File: src/rtl/pipe_ctrl_unit_pkg.sv
// Shared types for the pipelined operand/writeback controller: source and writeback
// selector encodings.
package pipe_ctrl_unit_pkg;

    localparam int unsigned SelWidth = 2;

    typedef enum logic [SelWidth-1:0] {
        OpAReg = 2'd0,
        OpAPc  = 2'd1,
        OpAImm = 2'd2
    } alu_op_a_sel_e;

    typedef enum logic [SelWidth-1:0] {
        OpBReg = 2'd0,
        OpBImm = 2'd1
    } alu_op_b_sel_e;

    typedef enum logic [SelWidth-1:0] {
        WpAlu     = 2'd0,
        WpPcPlus4 = 2'd1,
        WpLsu     = 2'd2
    } rf_wp_sel_e;

    function automatic logic sel_is_lsu(input logic [SelWidth-1:0] sel);
        return sel == WpLsu;
    endfunction

endpackage

File: src/rtl/pipe_ctrl_unit_if.sv
// Decode/datapath bundle between the decoder, register file, ALU, LSU and the pipeline
// controller; slave is the controller side.
interface pipe_ctrl_unit_if
    import pipe_ctrl_unit_pkg::*;
#(
    parameter int unsigned DATA_WIDTH = 32,
    parameter int unsigned ADDR_WIDTH = 32,
    parameter int unsigned RA_WIDTH   = 5
);
    logic                  id_valid_i;
    logic                  id_ready_o;
    logic                  flush_i;
    logic [SelWidth-1:0]   alu_op_a_sel_i;
    logic [SelWidth-1:0]   alu_op_b_sel_i;
    logic [SelWidth-1:0]   rf_wp_sel_i;
    logic                  rs1_valid_i;
    logic                  rs2_valid_i;
    logic                  imm_valid_i;
    logic [RA_WIDTH-1:0]   rs1_addr_i;
    logic [RA_WIDTH-1:0]   rs2_addr_i;
    logic [RA_WIDTH-1:0]   rd_addr_i;
    logic                  rd_we_i;
    logic [DATA_WIDTH-1:0] rf_rp_a_i;
    logic [DATA_WIDTH-1:0] rf_rp_b_i;
    logic [DATA_WIDTH-1:0] imm_i;
    logic [ADDR_WIDTH-1:0] pc_i;
    logic [ADDR_WIDTH-1:0] pc_plus4_i;
    logic [DATA_WIDTH-1:0] alu_op_a_o;
    logic [DATA_WIDTH-1:0] alu_op_b_o;
    logic [DATA_WIDTH-1:0] alu_result_i;
    logic [DATA_WIDTH-1:0] mem_rdata_i;
    logic                  rf_we_o;
    logic [RA_WIDTH-1:0]   rf_waddr_o;
    logic [DATA_WIDTH-1:0] rf_wp_o;

    modport master (
        output id_valid_i, flush_i, alu_op_a_sel_i, alu_op_b_sel_i, rf_wp_sel_i,
               rs1_valid_i, rs2_valid_i, imm_valid_i, rs1_addr_i, rs2_addr_i, rd_addr_i,
               rd_we_i, rf_rp_a_i, rf_rp_b_i, imm_i, pc_i, pc_plus4_i, alu_result_i,
               mem_rdata_i,
        input  id_ready_o, alu_op_a_o, alu_op_b_o, rf_we_o, rf_waddr_o, rf_wp_o
    );

    modport slave (
        input  id_valid_i, flush_i, alu_op_a_sel_i, alu_op_b_sel_i, rf_wp_sel_i,
               rs1_valid_i, rs2_valid_i, imm_valid_i, rs1_addr_i, rs2_addr_i, rd_addr_i,
               rd_we_i, rf_rp_a_i, rf_rp_b_i, imm_i, pc_i, pc_plus4_i, alu_result_i,
               mem_rdata_i,
        output id_ready_o, alu_op_a_o, alu_op_b_o, rf_we_o, rf_waddr_o, rf_wp_o
    );

endinterface

File: src/rtl/pipe_ctrl_unit_operand_fwd_mux.sv
// Per-source forwarding mux: picks the newest in-flight value for one register source
// and flags a hazard when that value cannot be delivered this cycle.
module operand_fwd_mux #(
    parameter int unsigned DATA_WIDTH = 32,
    parameter int unsigned RA_WIDTH   = 5,
    parameter bit          FWD_EN     = 1'b1
) (
    input  logic                  used_i,
    input  logic [RA_WIDTH-1:0]   rs_i,
    input  logic [DATA_WIDTH-1:0] rf_data_i,
    input  logic                  m_valid_i,
    input  logic                  m_we_i,
    input  logic                  m_lsu_i,
    input  logic [RA_WIDTH-1:0]   m_rd_i,
    input  logic [DATA_WIDTH-1:0] m_data_i,
    input  logic                  w_valid_i,
    input  logic                  w_we_i,
    input  logic [RA_WIDTH-1:0]   w_rd_i,
    input  logic [DATA_WIDTH-1:0] w_data_i,
    output logic [DATA_WIDTH-1:0] data_o,
    output logic                  hazard_o
);
    logic rs_zero;
    logic m_hit;
    logic w_hit;

    always_comb begin
        rs_zero  = (rs_i == '0);
        m_hit    = m_valid_i & m_we_i & (m_rd_i == rs_i) & ~rs_zero;
        w_hit    = w_valid_i & w_we_i & (w_rd_i == rs_i) & ~rs_zero;
        data_o   = rf_data_i;
        hazard_o = 1'b0;
        if (rs_zero) begin
            data_o = '0;
        end else if (FWD_EN) begin
            // A load in M has no data yet; fall through and let the hazard stall EX.
            if (m_hit && !m_lsu_i) begin
                data_o = m_data_i;
            end else if (w_hit) begin
                data_o = w_data_i;
            end
        end
        if (FWD_EN) begin
            hazard_o = used_i & m_hit & m_lsu_i;
        end else begin
            hazard_o = used_i & (m_hit | w_hit);
        end
    end

endmodule

File: src/rtl/pipe_ctrl_unit.sv
// EX-stage operand selection with M/W forwarding, load-use stall, and the registered
// EX->M->W writeback path driving the register-file write port.
module pipe_ctrl_unit
    import pipe_ctrl_unit_pkg::*;
#(
    parameter int unsigned DATA_WIDTH = 32,
    parameter int unsigned ADDR_WIDTH = 32,
    parameter int unsigned RA_WIDTH   = 5,
    parameter bit          FWD_EN     = 1'b1,
    parameter int unsigned CNT_WIDTH  = 16
) (
    input  logic                 clk_i,
    input  logic                 rst_i,
    pipe_ctrl_unit_if.slave      bus,
    output logic [CNT_WIDTH-1:0] stall_cnt_o
);
    typedef struct packed {
        logic                  valid;
        logic [RA_WIDTH-1:0]   rd;
        logic                  we;
        logic [SelWidth-1:0]   sel;
        logic [DATA_WIDTH-1:0] alu;
        logic [ADDR_WIDTH-1:0] pc4;
    } pipe_stage_t;

    pipe_stage_t           m_q, m_d, w_q;
    logic [CNT_WIDTH-1:0]  cnt_q, cnt_d;
    logic [DATA_WIDTH-1:0] m_val, wb_val, fwd_a, fwd_b, op_a, op_b;
    logic                  used_a, used_b, haz_a, haz_b, hazard, accept;

    assign m_val  = (m_q.sel == WpPcPlus4) ? DATA_WIDTH'(m_q.pc4) : m_q.alu;
    assign used_a = bus.id_valid_i & bus.rs1_valid_i & (bus.alu_op_a_sel_i == OpAReg);
    assign used_b = bus.id_valid_i & bus.rs2_valid_i & (bus.alu_op_b_sel_i == OpBReg);

    always_comb begin
        case (w_q.sel)
            WpPcPlus4: wb_val = DATA_WIDTH'(w_q.pc4);
            WpLsu:     wb_val = bus.mem_rdata_i;
            default:   wb_val = w_q.alu;
        endcase
    end

    operand_fwd_mux #(.DATA_WIDTH(DATA_WIDTH), .RA_WIDTH(RA_WIDTH), .FWD_EN(FWD_EN)) u_fwd_a (
        .used_i(used_a), .rs_i(bus.rs1_addr_i), .rf_data_i(bus.rf_rp_a_i),
        .m_valid_i(m_q.valid), .m_we_i(m_q.we), .m_lsu_i(sel_is_lsu(m_q.sel)),
        .m_rd_i(m_q.rd), .m_data_i(m_val),
        .w_valid_i(w_q.valid), .w_we_i(w_q.we), .w_rd_i(w_q.rd), .w_data_i(wb_val),
        .data_o(fwd_a), .hazard_o(haz_a)
    );

    operand_fwd_mux #(.DATA_WIDTH(DATA_WIDTH), .RA_WIDTH(RA_WIDTH), .FWD_EN(FWD_EN)) u_fwd_b (
        .used_i(used_b), .rs_i(bus.rs2_addr_i), .rf_data_i(bus.rf_rp_b_i),
        .m_valid_i(m_q.valid), .m_we_i(m_q.we), .m_lsu_i(sel_is_lsu(m_q.sel)),
        .m_rd_i(m_q.rd), .m_data_i(m_val),
        .w_valid_i(w_q.valid), .w_we_i(w_q.we), .w_rd_i(w_q.rd), .w_data_i(wb_val),
        .data_o(fwd_b), .hazard_o(haz_b)
    );

    always_comb begin
        op_a = '0;
        op_b = '0;
        if (bus.id_valid_i) begin
            case (bus.alu_op_a_sel_i)
                OpAReg:  if (bus.rs1_valid_i) op_a = fwd_a;
                OpAPc:   op_a = DATA_WIDTH'(bus.pc_i);
                OpAImm:  if (bus.imm_valid_i) op_a = bus.imm_i;
                default: op_a = '0;
            endcase
            case (bus.alu_op_b_sel_i)
                OpBReg:  if (bus.rs2_valid_i) op_b = fwd_b;
                OpBImm:  if (bus.imm_valid_i) op_b = bus.imm_i;
                default: op_b = '0;
            endcase
        end
    end

    assign hazard = haz_a | haz_b;
    // Flush beats stall: a killed instruction neither enters M nor counts as stalled.
    assign accept = bus.id_valid_i & ~hazard & ~bus.flush_i;

    always_comb begin
        m_d = '0;
        if (accept) begin
            m_d.valid = 1'b1;
            m_d.rd    = bus.rd_addr_i;
            m_d.we    = bus.rd_we_i;
            m_d.sel   = bus.rf_wp_sel_i;
            m_d.alu   = bus.alu_result_i;
            m_d.pc4   = bus.pc_plus4_i;
        end
        cnt_d = cnt_q;
        if (bus.id_valid_i && hazard && !bus.flush_i && !(&cnt_q)) begin
            cnt_d = cnt_q + CNT_WIDTH'(1);
        end
    end

    always_ff @(posedge clk_i or posedge rst_i) begin
        if (rst_i) begin
            m_q   <= '0;
            w_q   <= '0;
            cnt_q <= '0;
        end else begin
            m_q   <= m_d;
            w_q   <= m_q;
            cnt_q <= cnt_d;
        end
    end

    assign bus.id_ready_o = ~hazard;
    assign bus.alu_op_a_o = op_a;
    assign bus.alu_op_b_o = op_b;
    assign bus.rf_we_o    = w_q.valid & w_q.we & (w_q.rd != '0);
    assign bus.rf_waddr_o = w_q.rd;
    assign bus.rf_wp_o    = wb_val;
    assign stall_cnt_o    = cnt_q;

endmodule

File: src/flat_wrapper.sv
// flat-port wrapper written by rule: the top's interface ports become plain ports
module pipe_ctrl_unit_flat import pipe_ctrl_unit_pkg::*;
#(
    parameter int unsigned DATA_WIDTH = 32,
    parameter int unsigned ADDR_WIDTH = 32,
    parameter int unsigned RA_WIDTH   = 5,
    parameter bit          FWD_EN     = 1'b1,
    parameter int unsigned CNT_WIDTH  = 16
)
  (clk_i, rst_i, stall_cnt_o, bus_id_valid_i, bus_flush_i, bus_alu_op_a_sel_i, bus_alu_op_b_sel_i, bus_rf_wp_sel_i, bus_rs1_valid_i, bus_rs2_valid_i, bus_imm_valid_i, bus_rs1_addr_i, bus_rs2_addr_i, bus_rd_addr_i, bus_rd_we_i, bus_rf_rp_a_i, bus_rf_rp_b_i, bus_imm_i, bus_pc_i, bus_pc_plus4_i, bus_alu_result_i, bus_mem_rdata_i, bus_id_ready_o, bus_alu_op_a_o, bus_alu_op_b_o, bus_rf_we_o, bus_rf_waddr_o, bus_rf_wp_o);
  pipe_ctrl_unit_if #(.DATA_WIDTH(DATA_WIDTH), .ADDR_WIDTH(ADDR_WIDTH), .RA_WIDTH(RA_WIDTH)) bus_i ();
  input  logic clk_i;
  input  logic rst_i;
  output logic [CNT_WIDTH-1:0] stall_cnt_o;
  input wire logic [$bits(bus_i.id_valid_i)-1:0] bus_id_valid_i;
  input wire logic [$bits(bus_i.flush_i)-1:0] bus_flush_i;
  input wire logic [$bits(bus_i.alu_op_a_sel_i)-1:0] bus_alu_op_a_sel_i;
  input wire logic [$bits(bus_i.alu_op_b_sel_i)-1:0] bus_alu_op_b_sel_i;
  input wire logic [$bits(bus_i.rf_wp_sel_i)-1:0] bus_rf_wp_sel_i;
  input wire logic [$bits(bus_i.rs1_valid_i)-1:0] bus_rs1_valid_i;
  input wire logic [$bits(bus_i.rs2_valid_i)-1:0] bus_rs2_valid_i;
  input wire logic [$bits(bus_i.imm_valid_i)-1:0] bus_imm_valid_i;
  input wire logic [$bits(bus_i.rs1_addr_i)-1:0] bus_rs1_addr_i;
  input wire logic [$bits(bus_i.rs2_addr_i)-1:0] bus_rs2_addr_i;
  input wire logic [$bits(bus_i.rd_addr_i)-1:0] bus_rd_addr_i;
  input wire logic [$bits(bus_i.rd_we_i)-1:0] bus_rd_we_i;
  input wire logic [$bits(bus_i.rf_rp_a_i)-1:0] bus_rf_rp_a_i;
  input wire logic [$bits(bus_i.rf_rp_b_i)-1:0] bus_rf_rp_b_i;
  input wire logic [$bits(bus_i.imm_i)-1:0] bus_imm_i;
  input wire logic [$bits(bus_i.pc_i)-1:0] bus_pc_i;
  input wire logic [$bits(bus_i.pc_plus4_i)-1:0] bus_pc_plus4_i;
  input wire logic [$bits(bus_i.alu_result_i)-1:0] bus_alu_result_i;
  input wire logic [$bits(bus_i.mem_rdata_i)-1:0] bus_mem_rdata_i;
  output wire logic [$bits(bus_i.id_ready_o)-1:0] bus_id_ready_o;
  output wire logic [$bits(bus_i.alu_op_a_o)-1:0] bus_alu_op_a_o;
  output wire logic [$bits(bus_i.alu_op_b_o)-1:0] bus_alu_op_b_o;
  output wire logic [$bits(bus_i.rf_we_o)-1:0] bus_rf_we_o;
  output wire logic [$bits(bus_i.rf_waddr_o)-1:0] bus_rf_waddr_o;
  output wire logic [$bits(bus_i.rf_wp_o)-1:0] bus_rf_wp_o;
  assign bus_i.id_valid_i = bus_id_valid_i;
  assign bus_i.flush_i = bus_flush_i;
  assign bus_i.alu_op_a_sel_i = bus_alu_op_a_sel_i;
  assign bus_i.alu_op_b_sel_i = bus_alu_op_b_sel_i;
  assign bus_i.rf_wp_sel_i = bus_rf_wp_sel_i;
  assign bus_i.rs1_valid_i = bus_rs1_valid_i;
  assign bus_i.rs2_valid_i = bus_rs2_valid_i;
  assign bus_i.imm_valid_i = bus_imm_valid_i;
  assign bus_i.rs1_addr_i = bus_rs1_addr_i;
  assign bus_i.rs2_addr_i = bus_rs2_addr_i;
  assign bus_i.rd_addr_i = bus_rd_addr_i;
  assign bus_i.rd_we_i = bus_rd_we_i;
  assign bus_i.rf_rp_a_i = bus_rf_rp_a_i;
  assign bus_i.rf_rp_b_i = bus_rf_rp_b_i;
  assign bus_i.imm_i = bus_imm_i;
  assign bus_i.pc_i = bus_pc_i;
  assign bus_i.pc_plus4_i = bus_pc_plus4_i;
  assign bus_i.alu_result_i = bus_alu_result_i;
  assign bus_i.mem_rdata_i = bus_mem_rdata_i;
  assign bus_id_ready_o = bus_i.id_ready_o;
  assign bus_alu_op_a_o = bus_i.alu_op_a_o;
  assign bus_alu_op_b_o = bus_i.alu_op_b_o;
  assign bus_rf_we_o = bus_i.rf_we_o;
  assign bus_rf_waddr_o = bus_i.rf_waddr_o;
  assign bus_rf_wp_o = bus_i.rf_wp_o;
  pipe_ctrl_unit #(.DATA_WIDTH(DATA_WIDTH), .ADDR_WIDTH(ADDR_WIDTH), .RA_WIDTH(RA_WIDTH), .FWD_EN(FWD_EN), .CNT_WIDTH(CNT_WIDTH)) u_core (.clk_i(clk_i), .rst_i(rst_i), .bus(bus_i), .stall_cnt_o(stall_cnt_o));
endmodule
File: config.mk
export PLATFORM = asap7
export DESIGN_NAME = pipe_ctrl_unit_flat
export DESIGN_NICKNAME = d
export VERILOG_FILES = /design/src/rtl/pipe_ctrl_unit_pkg.sv /design/src/rtl/pipe_ctrl_unit_if.sv /design/src/rtl/pipe_ctrl_unit_operand_fwd_mux.sv /design/src/rtl/pipe_ctrl_unit.sv /design/src/flat_wrapper.sv
export SDC_FILE = /design/constraint.sdc
export NUM_CORES = 1
export LEC_CHECK = 0
export BUFFER_PORTS_ARGS = -buffer_cell BUFx2_ASAP7_75t_R
export CORE_ASPECT_RATIO = 0.8
export CORE_MARGIN = 1
export CORE_UTILIZATION = 59
export CORNER = BC
export CTS_BUF_LIST = BUFx8_ASAP7_75t_R
export DETAILED_ROUTE_END_ITERATION = 7
export PLACE_DENSITY = 0.89
export SLEW_MARGIN = 20
export SYNTH_ARGS = -nofsm -noshare
export SYNTH_HDL_FRONTEND = slang
export SYNTH_HIERARCHICAL = 1
export SYNTH_MINIMUM_KEEP_SIZE = 0
export SYNTH_SLANG_ARGS = --single-unit
File: constraint.sdc
# times in ps, capacitances in fF
create_clock -name clk_i -period 740 [get_ports clk_i]
set_clock_uncertainty 10 [all_clocks]
set_input_delay 37 -clock clk_i [delete_from_list [all_inputs] [get_ports clk_i]]
set_output_delay 37 -clock clk_i [all_outputs]
set_load 3 [all_outputs]
==> results of run 1 <==
[cell families after synthesis]
group / Yosys count / share of synthesized area [%]
XOR/XNOR: 28 / 2.89
AND/OR/NAND/NOR: 378 / 21.2
AO/OA/AOI/OAI: 393 / 27.7
other: 1 / 0.0270
buffers and inverters: 259 / 10.1
flip-flops: 162 / 38.0
[worst max-delay path: cells and delay by family, from the launching register on]
kind	cells	cell delay (ps)
AOI/OAI and AO/OA	4	96
buffers and inverters	3	119
DFF	1	87
and+or+nand+nor	3	75
[metal layers]
| metal | vias up | share of wire [%] |
|---|---|---|
| M7 | - | 0 |
| M6 | 0 | 0 |
| M5 | 0 | 4.6 |
| M4 | 223 | 22 |
| M3 | 1906 | 46 |
| M2 | 7886 | 28 |
| M1 | 5327 | - |
[worst max path at each step]
stage / to / cells after the start
2_1_floorplan: u_core/bus.rf_waddr_o[0] / 1
3_3_place_gp: u_core/m_q[44] / 11
3_5_place_dp: u_core/m_q[50] / 9
4_1_cts: bus_alu_op_a_o[16] / 10
5_1_grt: bus_alu_op_a_o[16] / 10
6_report: bus_alu_op_a_o[16] / 10
[area by class of cell]
| cell class | count | area (um2) |
|---|---|---|
| inverter | 134 | 5.98 |
| tie | 162 | 7.09 |
| fill | 1230 | 63.6 |
| multi-input combinational | 799 | 83.9 |
| timing repair buffer | 516 | 38.5 |
| tap | 108 | 3.15 |
| clock buffer | 17 | 2.97 |
| clock inverter | 14 | 2.70 |
| sequential | 162 | 61.4 |
[metrics by stage]
step	utilization [%]	power [W]
4_1_cts	75.8	0.000691
2_1_floorplan	-	0.000365
6_report	76.4	0.000702
3_3_place_gp	70.3	0.000418
5_1_grt	76.4	0.000716
3_5_place_dp	70.3	0.000420
[state kept, by name, summed over array words and instances, names as in the netlist]
register,count
u_core/w_q,68
u_core/bus.rf_waddr_o,5
u_core/stall_cnt_o,16
u_core/m_q,73
[timing repair]
action	in CTS	in global routing
gates resized for setup	0	0
hold buffers	126	9
endpoints found under the hold margin	73	29
[power breakdown]
part	total (W)	switching (W)	internal, W
clock	0.000264	0.000145	0.000119
sequential	0.000227	0.00000578	0.000221
combinational	0.000211	0.000109	0.000102
total	0.000702	0.000260	0.000442
[Yosys cell counts (18+ instances only)]
cell / number / area share, %
OA21x2: 128 / 8.1
BUFx2: 98 / 4.4
NAND2x1: 18 / 0.97
AND3x1: 71 / 3.8
NOR2x1: 18 / 0.97
AND2x2: 133 / 7.2
AO32x1: 76 / 5.5
OR3x1: 99 / 5.4
OA211x2: 80 / 5.8
INVx1: 131 / 3.5
AO22x1: 52 / 4.2
DFFASRHQNx1: 162 / 38
==> results.tsv, run 1 <==
stage	metric	value	unit
logic_synthesis	ys_types	38	
critical_path	crit_type	flop to output pin	
critical_path	rr_endpoint	u_core/m_q[70]	
min_path	hold_class	primary input to flop	
logic_synthesis	synth_seq_cells	162	
critical_path	r2r_start	u_core/m_q[65]	
clock_tree	cts_buffers	17	
logic_synthesis	yosysSeqAreaShare	38.0	%
layout	n_antenna_cell	0	
critical_path	arrival	433	ps
layout	finalInstanceArea	206	um2
detailed_routing	drc	0	
timing	drv_slew	0	
grt	busiest_layer	M2	
grt	grt_pass1_vias	13416	
placed_design	gp_congestion	0.631	
timing	setup_violations	0	
grt	grt_pass1_wl	7510	um
grt	grt_overflow_total	0	
power_and_ir_drop	p_per_area	3410	mW/mm2
clock_tree	cts.htree.levels	4	
floorplanning	dieArea	345	um2
critical_path	crit_path_max_fanout	33	
timing	fmax	2080	MHz
grt	grt_max_degree	94	
clock_tree	cts_setup_buffers	0	
detailed_routing	wl_m3	2380	um
power_and_ir_drop	ir_worst_vdd	1650	uV
logic_synthesis	synth_ff_type	DFFASRHQNx1	
logic_synthesis	synthCells	1221	
timing	tns	0	ps
placed_design	place_ws	323	ps
timing	rsz0062_at_grt	false	
critical_path	cpMaxStageDelayCell	DFFASRHQNx1	
logic_synthesis	synthArstFlopShare	100	%
min_path	whs_endpoint	u_core/m_q[13]	
logic_synthesis	synth_area	162	um2
placed_design	dp.cells	1743	
detailed_routing	detailroute.via_count	15342	
timing	relSlewSlack	39.6	%
floorplanning	start_util	60.1	%
detailed_routing	drt_iter0_drc	706	
critical_path	required	693	ps
min_path	whs_path_depth	3	
timing	timing.final.ws_setup	260	ps
critical_path	critPathMostFrequentCell	AND2x2	
placed_design	numPortBuffers	371	
timing	final_hold_viol_count	0	
floorplanning	core_area	269	um2
timing	worst_hold_slack	2.20	ps
critical_path	cp-start-kind	flop	
clock_tree	clk_latency	50	ps
floorplanning	die_h	16.8	um
min_path	hold_start	bus_pc_plus4_i[13]	
grt	use_m3	33.3	%
detailed_routing	viasPerCell	8.02	
detailed_routing	antenna_left	0	
timing	finalCriticalPeriod	480	ps
floorplanning	rows	54	
critical_path	rr_worst_depth	10	
layout	final_cell_mix	BUFx2, DFFASRHQNx1, TIEHIx1	
floorplanning	top_level_ports	372	
critical_path	endpoint_kind	output pin	
grt	grtUsagem2	39.1	%
layout	synthToLayoutAreaGrowth	27.1	%
timing	tightestPinTransition	193	ps
clock_tree	clockBufferDepth	2	
job	maxCapViolations	0	
critical_path	crit_path_start	u_core/w_q[64]	
layout	final_cells	1912	
detailed_routing	m4_wirelength	1120	um
grt	grtUsagem4	9.31	%
placed_design	placed_area	189	um2
layout	fin_nets	2045	
critical_path	path_cells	BUFx3 > INVx1 > AND2x2 > AO221x1 > AND3x1 > AO32x1 > OA211x2 > AND2x2 > OA21x2 > BUFx2	
layout	final_common_cell	BUFx2	
detailed_routing	drt_first_pass_iters	6	
detailed_routing	wl_per_cell	2.73	um
clock_tree	clkSinkCount	162	
clock_tree	clk_pin_slew	14	ps
critical_path	rrSetupSlack	302	ps
logic_synthesis	avgSynthCellArea	0.132	um2
outcome	outcome	completed	
placed_design	dpl.hpwl	3630	um
critical_path	critPathMaxStageDelay	87	ps
detailed_routing	wirelength	5220	um
clock_tree	cts_tree	built	
power_and_ir_drop	power.leakage	108	nW
grt	track_usage	17.5	%
clock_tree	clock-root-buffer	BUFx8	
layout	drive_gt1_share	51.4	%
timing	min_period_over_period	64.9	%
floorplanning	fp.dieW	20.5	um
detailed_routing	route.layer.m2.wl	1480	um
logic_synthesis	yosysWarnings	35	
(Power assumes the default switching activity.)
==> inputs of run 2 (changes only) <==
--- a/config.mk
+++ b/config.mk
@@ -8,11 +8,11 @@
 export BUFFER_PORTS_ARGS = -buffer_cell BUFx2_ASAP7_75t_R
 export CORE_ASPECT_RATIO = 0.8
 export CORE_MARGIN = 1
-export CORE_UTILIZATION = 59
+export CORE_UTILIZATION = 50
 export CORNER = BC
 export CTS_BUF_LIST = BUFx8_ASAP7_75t_R
 export DETAILED_ROUTE_END_ITERATION = 7
-export PLACE_DENSITY = 0.89
+export PLACE_DENSITY = 0.81
 export SLEW_MARGIN = 20
 export SYNTH_ARGS = -nofsm -noshare
 export SYNTH_HDL_FRONTEND = slang
==> constraint.sdc (replaced) <==
# times in ps, capacitances in fF
create_clock -name clk_i -period 440 [get_ports clk_i]
set_clock_uncertainty 10 [all_clocks]
set_input_delay 22 -clock clk_i [delete_from_list [all_inputs] [get_ports clk_i]]
set_output_delay 22 -clock clk_i [all_outputs]
set_load 3 [all_outputs]
==> results.tsv, run 2 (synthesis gave the netlist of run 1 again) <==
stage	metric	value	unit	change
critical_path	crit_path_max_fanout	17		was 33
placed_design	placed_area	190	um2	was 189 um2
layout	drive_gt1_share	53.8	%	was 51.4%
placed_design	gp_congestion	0.641		was 0.631
floorplanning	die_h	18.1	um	was 16.8 um
timing	setup_violations	0		unchanged
clock_tree	cts.htree.levels	4		unchanged
clock_tree	cts_tree	built		unchanged
layout	fin_nets	2135		was 2045
clock_tree	clock-root-buffer	BUFx8		unchanged
critical_path	endpoint_kind	output pin		unchanged
grt	grt_max_degree	85		was 94
floorplanning	dieArea	400	um2	was 345 um2
detailed_routing	drt_iter0_drc	637		was 706
detailed_routing	detailroute.via_count	15583		was 15.3k
critical_path	path_delay_family	compound AO/OA/AOI/OAI gates		was buffers and inverters
timing	final_hold_viol_count	0		unchanged
floorplanning	core_area	319	um2	was 269 um2
layout	synthToLayoutAreaGrowth	30.7	%	was 27.1%
clock_tree	ctsHoldBuffers	218		was 126
job	maxCapViolations	0		unchanged
placed_design	numPortBuffers	371		unchanged
layout	largest_register	u_core/m_q		unchanged
critical_path	cpMaxStageDelayCell	DFFASRHQNx1		unchanged
layout	n_antenna_cell	0		unchanged
layout	final_cell_mix	BUFx2, DFFASRHQNx1, TIEHIx1		unchanged
power_and_ir_drop	p_per_area	5660	mW/mm2	was 3410 mW/mm2
power_and_ir_drop	ir_worst_vdd	2380	uV	was 1650 uV
grt	track_usage	15.4	%	was 17.5%
timing	drv_slew	0		unchanged
clock_tree	cts_resized	0		unchanged
power_and_ir_drop	power.leakage	113	nW	was 108 nW
floorplanning	rows	59		was 54
floorplanning	start_util	50.7	%	was 60.1%
timing	relSlewSlack	37.6	%	was 39.6%
clock_tree	cts_buffers	17		unchanged
clock_tree	clkSinkCount	162		unchanged
timing	min_period_over_period	92.2	%	
critical_path	critPathMaxStageDelay	78	ps	was 87 ps
layout	finalInstanceArea	211	um2	was 206 um2
layout	largest_reg_flops	73		unchanged
timing	tightestPinTransition	200	ps	was 193 ps
floorplanning	top_level_ports	372		unchanged
layout	final_common_cell	BUFx2		unchanged
grt	grt_pass1_wl	7710	um	was 7510 um
grt	grt_pass1_vias	13873		was 13.4k
detailed_routing	viasPerCell	7.74		was 8.02
critical_path	required	408	ps	was 693 ps
critical_path	arrival	373	ps	was 433 ps
outcome	outcome	completed		unchanged
critical_path	crit_type	flop to output pin		unchanged
clock_tree	clk_pin_slew	14	ps	about the same
floorplanning	fp.dieW	22.1	um	was 20.5 um
critical_path	cp-start-kind	flop		unchanged
detailed_routing	wirelength	5240	um	was 5220 um
critical_path	path_buf_inv	2		was 3
detailed_routing	wl_per_cell	2.60	um	was 2.73 um
clock_tree	cts_setup_buffers	0		unchanged
timing	rsz0062_at_grt	false		unchanged
min_path	hold_class	primary input to async pin		was primary input to flop
critical_path	critPathMostFrequentCell	AND2x2		unchanged
clock_tree	clk_latency	53	ps	was 50 ps
timing	tns	0	ps	unchanged
placed_design	dpl.hpwl	3800	um	was 3630 um
grt	grt_overflow_total	0		unchanged
timing	fmax	2470	MHz	
timing	finalCriticalPeriod	405	ps	
clock_tree	clockBufferDepth	2		unchanged
critical_path	path_cells	INVx1 > AND2x2 > AO221x1 > AND3x1 > AO32x1 > OA211x2 > AND2x2 > OA21x2 > BUFx2		was BUFx3 > INVx1 > AND2x2 > AO221x1 > AND3x1 > AO32x1 > OA211x2 > AND2x2 > OA21x2 > BUFx2
detailed_routing	drc	0		unchanged
detailed_routing	antenna_left	0		unchanged
detailed_routing	drt_first_pass_iters	4		was 6
run 2: path summary, 6_finish.rpt:
check                                    start                     to  slack (ps)  depth (start not counted)
worst max-delay path            u_core/w_q[65]     bus_alu_op_a_o[11]          35                          9
worst min-delay path                     rst_i         u_core/m_q[61]         0.5                          2
worst max register to register  u_core/m_q[67]         u_core/m_q[35]          85                         12
worst min register to register  u_core/m_q[41]         u_core/w_q[41]          20                          1
max in group asynchronous                rst_i         u_core/m_q[39]         313                          3
min in group clk_i                 bus_flush_i  u_core/stall_cnt_o[0]           3                          5
run 2: area by class of cell:
type	instances	area (um2)
clock buffers	20	3.50
clock inverters	12	1.56
fillers	1639	108
inverters	134	5.98
multi-input cells	799	83.9
flip-flops and latches	162	61.4
well taps	118	3.44
tie cells	162	7.09
repair buffers	606	44.5
run 2: metrics by stage:
stage / hold WS [ps] / cells / worst slack [ps] / total power (W) / utilization (%)
finish: 0.479 / 2013 / 34.5 / 0.00120 / 66.2
global route: 2.11 / 2013 / 23.7 / 0.00123 / 66.2
CTS: 1.21 / 2013 / 39.3 / 0.00119 / 66.2
detailed placement: 23.0 / 1763 / 94.8 / 0.000710 / 59.7
global placement: 22.9 / 1763 / 98.6 / 0.000708 / 59.7
floorplan: 14.3 / 1382 / 104 / 0.000614 / -
run 2: power breakdown:
part / leakage (nW) / total, W / internal, W / switching, W
Clock: 3.92 / 0.000451 / 0.000224 / 0.000227
Sequential: 17.1 / 0.000381 / 0.000373 / 0.00000875
Combinational: 92.0 / 0.000364 / 0.000180 / 0.000184
run 2: per-layer routing:
metal	GRT usage [%]	wire length, um
M2	37.1	1730
M3	28.0	2280
M4	6.20	931
M5	5.17	290
M6	0	0
M7	0	0
run 2: worst reg2reg max path, delay by kind of cell, from the launching register on:
family | cells | stage delay (ps)
simple gates | 6 | 181
flops | 1 | 40
xor+xnor | 1 | 29
buf+inv | 5 | 84
==> inputs of run 3 (changes only) <==
--- a/config.mk
+++ b/config.mk
@@ -5,13 +5,14 @@
 export SDC_FILE = /design/constraint.sdc
 export NUM_CORES = 1
 export LEC_CHECK = 0
-export BUFFER_PORTS_ARGS = -buffer_cell BUFx2_ASAP7_75t_R
+export BUFFER_PORTS_ARGS = -buffer_cell BUFx4_ASAP7_75t_R
 export CORE_ASPECT_RATIO = 0.8
 export CORE_MARGIN = 1
 export CORE_UTILIZATION = 50
 export CORNER = BC
 export CTS_BUF_LIST = BUFx8_ASAP7_75t_R
 export DETAILED_ROUTE_END_ITERATION = 7
+export GPL_ROUTABILITY_DRIVEN = 0
 export PLACE_DENSITY = 0.81
 export SLEW_MARGIN = 20
 export SYNTH_ARGS = -nofsm -noshare
==> constraint.sdc (replaced) <==
# times in ps, capacitances in fF
create_clock -name clk_i -period 440 [get_ports clk_i]
set_clock_uncertainty 10 [all_clocks]
set_input_delay 44 -clock clk_i [delete_from_list [all_inputs] [get_ports clk_i]]
set_output_delay 44 -clock clk_i [all_outputs]
set_load 3 [all_outputs]
==> results.tsv, run 3 (synthesis gave the netlist of run 1 again) <==
stage	metric	value	unit	change
outcome	outcome	completed		unchanged
timing	fmax	2360	MHz	was 2470 MHz
floorplanning	rows	59		unchanged
grt	grt_overflow_total	0		unchanged
critical_path	rrSetupSlack	90	ps	was 85 ps
min_path	hold_class	primary input to async pin		unchanged
detailed_routing	drt_first_pass_iters	4		unchanged
detailed_routing	detailroute.via_count	14559		was 15.6k
power_and_ir_drop	power.share.clock	36.3	%	was 37.7%
timing	final_hold_viol_count	0		unchanged
floorplanning	start_util	50.7	%	unchanged
grt	grt_pass1_wl	7160	um	was 7710 um
clock_tree	cts_buffers	17		unchanged
placed_design	numPortBuffers	371		unchanged
critical_path	endpoint_kind	output pin		unchanged
clock_tree	clkSinkCount	162		unchanged
layout	fin_nets	1986		was 2135
layout	final_common_cell	BUFx4		was BUFx2
floorplanning	die_h	18.1	um	unchanged
grt	track_usage	14.5	%	was 15.4%
clock_tree	clk_pin_slew	15	ps	was 14 ps
critical_path	path_delay_family	buffers and inverters		was compound AO/OA/AOI/OAI gates
critical_path	required	386	ps	was 408 ps
power_and_ir_drop	power.leakage	118	nW	was 113 nW
detailed_routing	drc	0		unchanged
critical_path	critPathMostFrequentCell	AO32x1		was AND2x2
power_and_ir_drop	switching_power	0.000398	W	was 0.000420 W
clock_tree	cts_tree	built		unchanged
timing	min_period_over_period	96.3	%	was 92.2%
layout	largest_reg_flops	73		unchanged
grt	grtUsagem2	36.3	%	was 37.1%
critical_path	arrival	370	ps	was 373 ps
power_and_ir_drop	seq_power_share	31.9	%	about the same
grt	grt_pass1_vias	12658		was 13.9k
detailed_routing	wirelength	5010	um	was 5240 um
detailed_routing	antenna_left	0		unchanged
grt	grtUsagem4	5.38	%	was 6.20%
critical_path	path_cells	AND2x2 > INVx1 > AO32x1 > OA211x2 > AO32x1 > BUFx4		was INVx1 > AND2x2 > AO221x1 > AND3x1 > AO32x1 > OA211x2 > AND2x2 > OA21x2 > BUFx2
timing	tightestPinTransition	194	ps	was 200 ps
clock_tree	cts_setup_buffers	0		unchanged
power_and_ir_drop	p_per_area	5660	mW/mm2	about the same
critical_path	cp-start-kind	flop		unchanged
layout	n_antenna_cell	0		unchanged
critical_path	critPathMaxStageDelay	72	ps	was 78 ps
grt	use_m3	25.0	%	was 28.0%
layout	synthToLayoutAreaGrowth	30.4	%	was 30.7%
critical_path	crit_path_max_fanout	32		was 17
critical_path	path_buf_inv	2		unchanged
timing	finalCriticalPeriod	424	ps	was 405 ps
layout	drive_gt1_share	49.9	%	was 53.8%
power_and_ir_drop	switching_share	33.3	%	was 35.1%
floorplanning	dieArea	400	um2	unchanged
detailed_routing	viasPerCell	7.81		was 7.74
floorplanning	fp.dieW	22.1	um	unchanged
detailed_routing	drt_iter0_drc	468		was 637
grt	grt_max_degree	74		was 85
detailed_routing	wl_per_cell	2.69	um	was 2.60 um
layout	largest_register	u_core/m_q		unchanged
power_and_ir_drop	p_int	0.000795	W	was 0.000776 W
critical_path	cpMaxStageDelayCell	INVx1		was DFFASRHQNx1
power_and_ir_drop	ir_worst_vdd	2970	uV	was 2380 uV
placed_design	dpl.hpwl	3800	um	about the same
layout	final_cell_mix	BUFx4, DFFASRHQNx1, TIEHIx1		was BUFx2, DFFASRHQNx1, TIEHIx1
critical_path	crit_type	flop to output pin		unchanged
job	maxCapViolations	0		unchanged
clock_tree	clk_latency	52	ps	was 53 ps
clock_tree	cts.htree.levels	4		unchanged
timing	drv_slew	0		unchanged
timing	relSlewSlack	39.4	%	was 37.6%
timing	rsz0062_at_grt	false		unchanged
grt	busiest_layer	M2		unchanged
clock_tree	clockBufferDepth	2		unchanged
power_and_ir_drop	p_comb_share	31.8	%	was 30.4%
floorplanning	top_level_ports	372		unchanged
timing	setup_violations	0		unchanged
timing	tns	0	ps	unchanged
timing	worst_hold_slack	1.81	ps	was 0.479 ps
layout	n_fill_cell	1644		was 1639
clock_tree	clock-root-buffer	BUFx8		unchanged
floorplanning	core_area	319	um2	unchanged
[run 3: changes by cell type in the layout (fill, tap and decap cells not counted), sizes merged]
cell / delta
CKINVDC: -1
BUF: -149
[run 3: through the flow]
step                      util, %  total power, W  instance area, um2  cells  worst slack [ps]
after floorplan                 -        0.000614                 169   1382              81.7
after global placement       63.1        0.000749                 201   1763              64.4
after detailed placement     63.1        0.000751                 201   1763              64.0
after CTS                    65.4         0.00119                 209   1833              16.1
after global routing         66.1         0.00123                 211   1863              7.17
final                        66.1         0.00119                 211   1863              16.1
[run 3: repair_timing]
action,CTS,global route
hold buffers,39,30
endpoints found under the hold margin,39,30
gates resized for setup,0,1
setup endpoints to repair,0,3
[run 3: metal layers]
layer,up-vias,wire (um)
M4,249,905
M7,-,0
M1,5203,-
M6,2,3
M2,7433,1680
M3,1668,2130
M5,4,293
[run 3: area by class of cell]
type | count | area [um2] | area share [%]
Clock buffer | 20 | 3.50 | 1.66
Tie cell | 162 | 7.09 | 3.36
Sequential cell | 162 | 61.4 | 29.1
Clock inverter | 11 | 1.15 | 0.546
Tap cell | 118 | 3.44 | 1.63
Timing Repair Buffer | 457 | 44.5 | 21.1
Multi-Input combinational cell | 799 | 83.9 | 39.8
Inverter | 134 | 5.99 | 2.84
[run 3: worst paths after layout]
path | endpoint | from | cells after the start
setup reg to reg | u_core/m_q[21] | u_core/m_q[67] | 10
min in group clk_i | u_core/m_q[68] | bus_rd_addr_i[1] | 2
hold / removal | u_core/m_q[55] | rst_i | 2
setup / recovery | bus_alu_op_b_o[18] | u_core/m_q[64] | 6
max in group asynchronous | u_core/stall_cnt_o[0] | rst_i | 3
hold reg to reg | u_core/w_q[32] | u_core/m_q[32] | 1
[run 3: power by group through the flow]
stage	Clock [W]	Sequential [W]	Combinational, W
after floorplan	0	0.000389	0.000224
after global placement	0	0.000389	0.000360
after detailed placement	0	0.000389	0.000362
after CTS	0.000436	0.000381	0.000370
after global routing	0.000453	0.000381	0.000392
final	0.000433	0.000381	0.000379
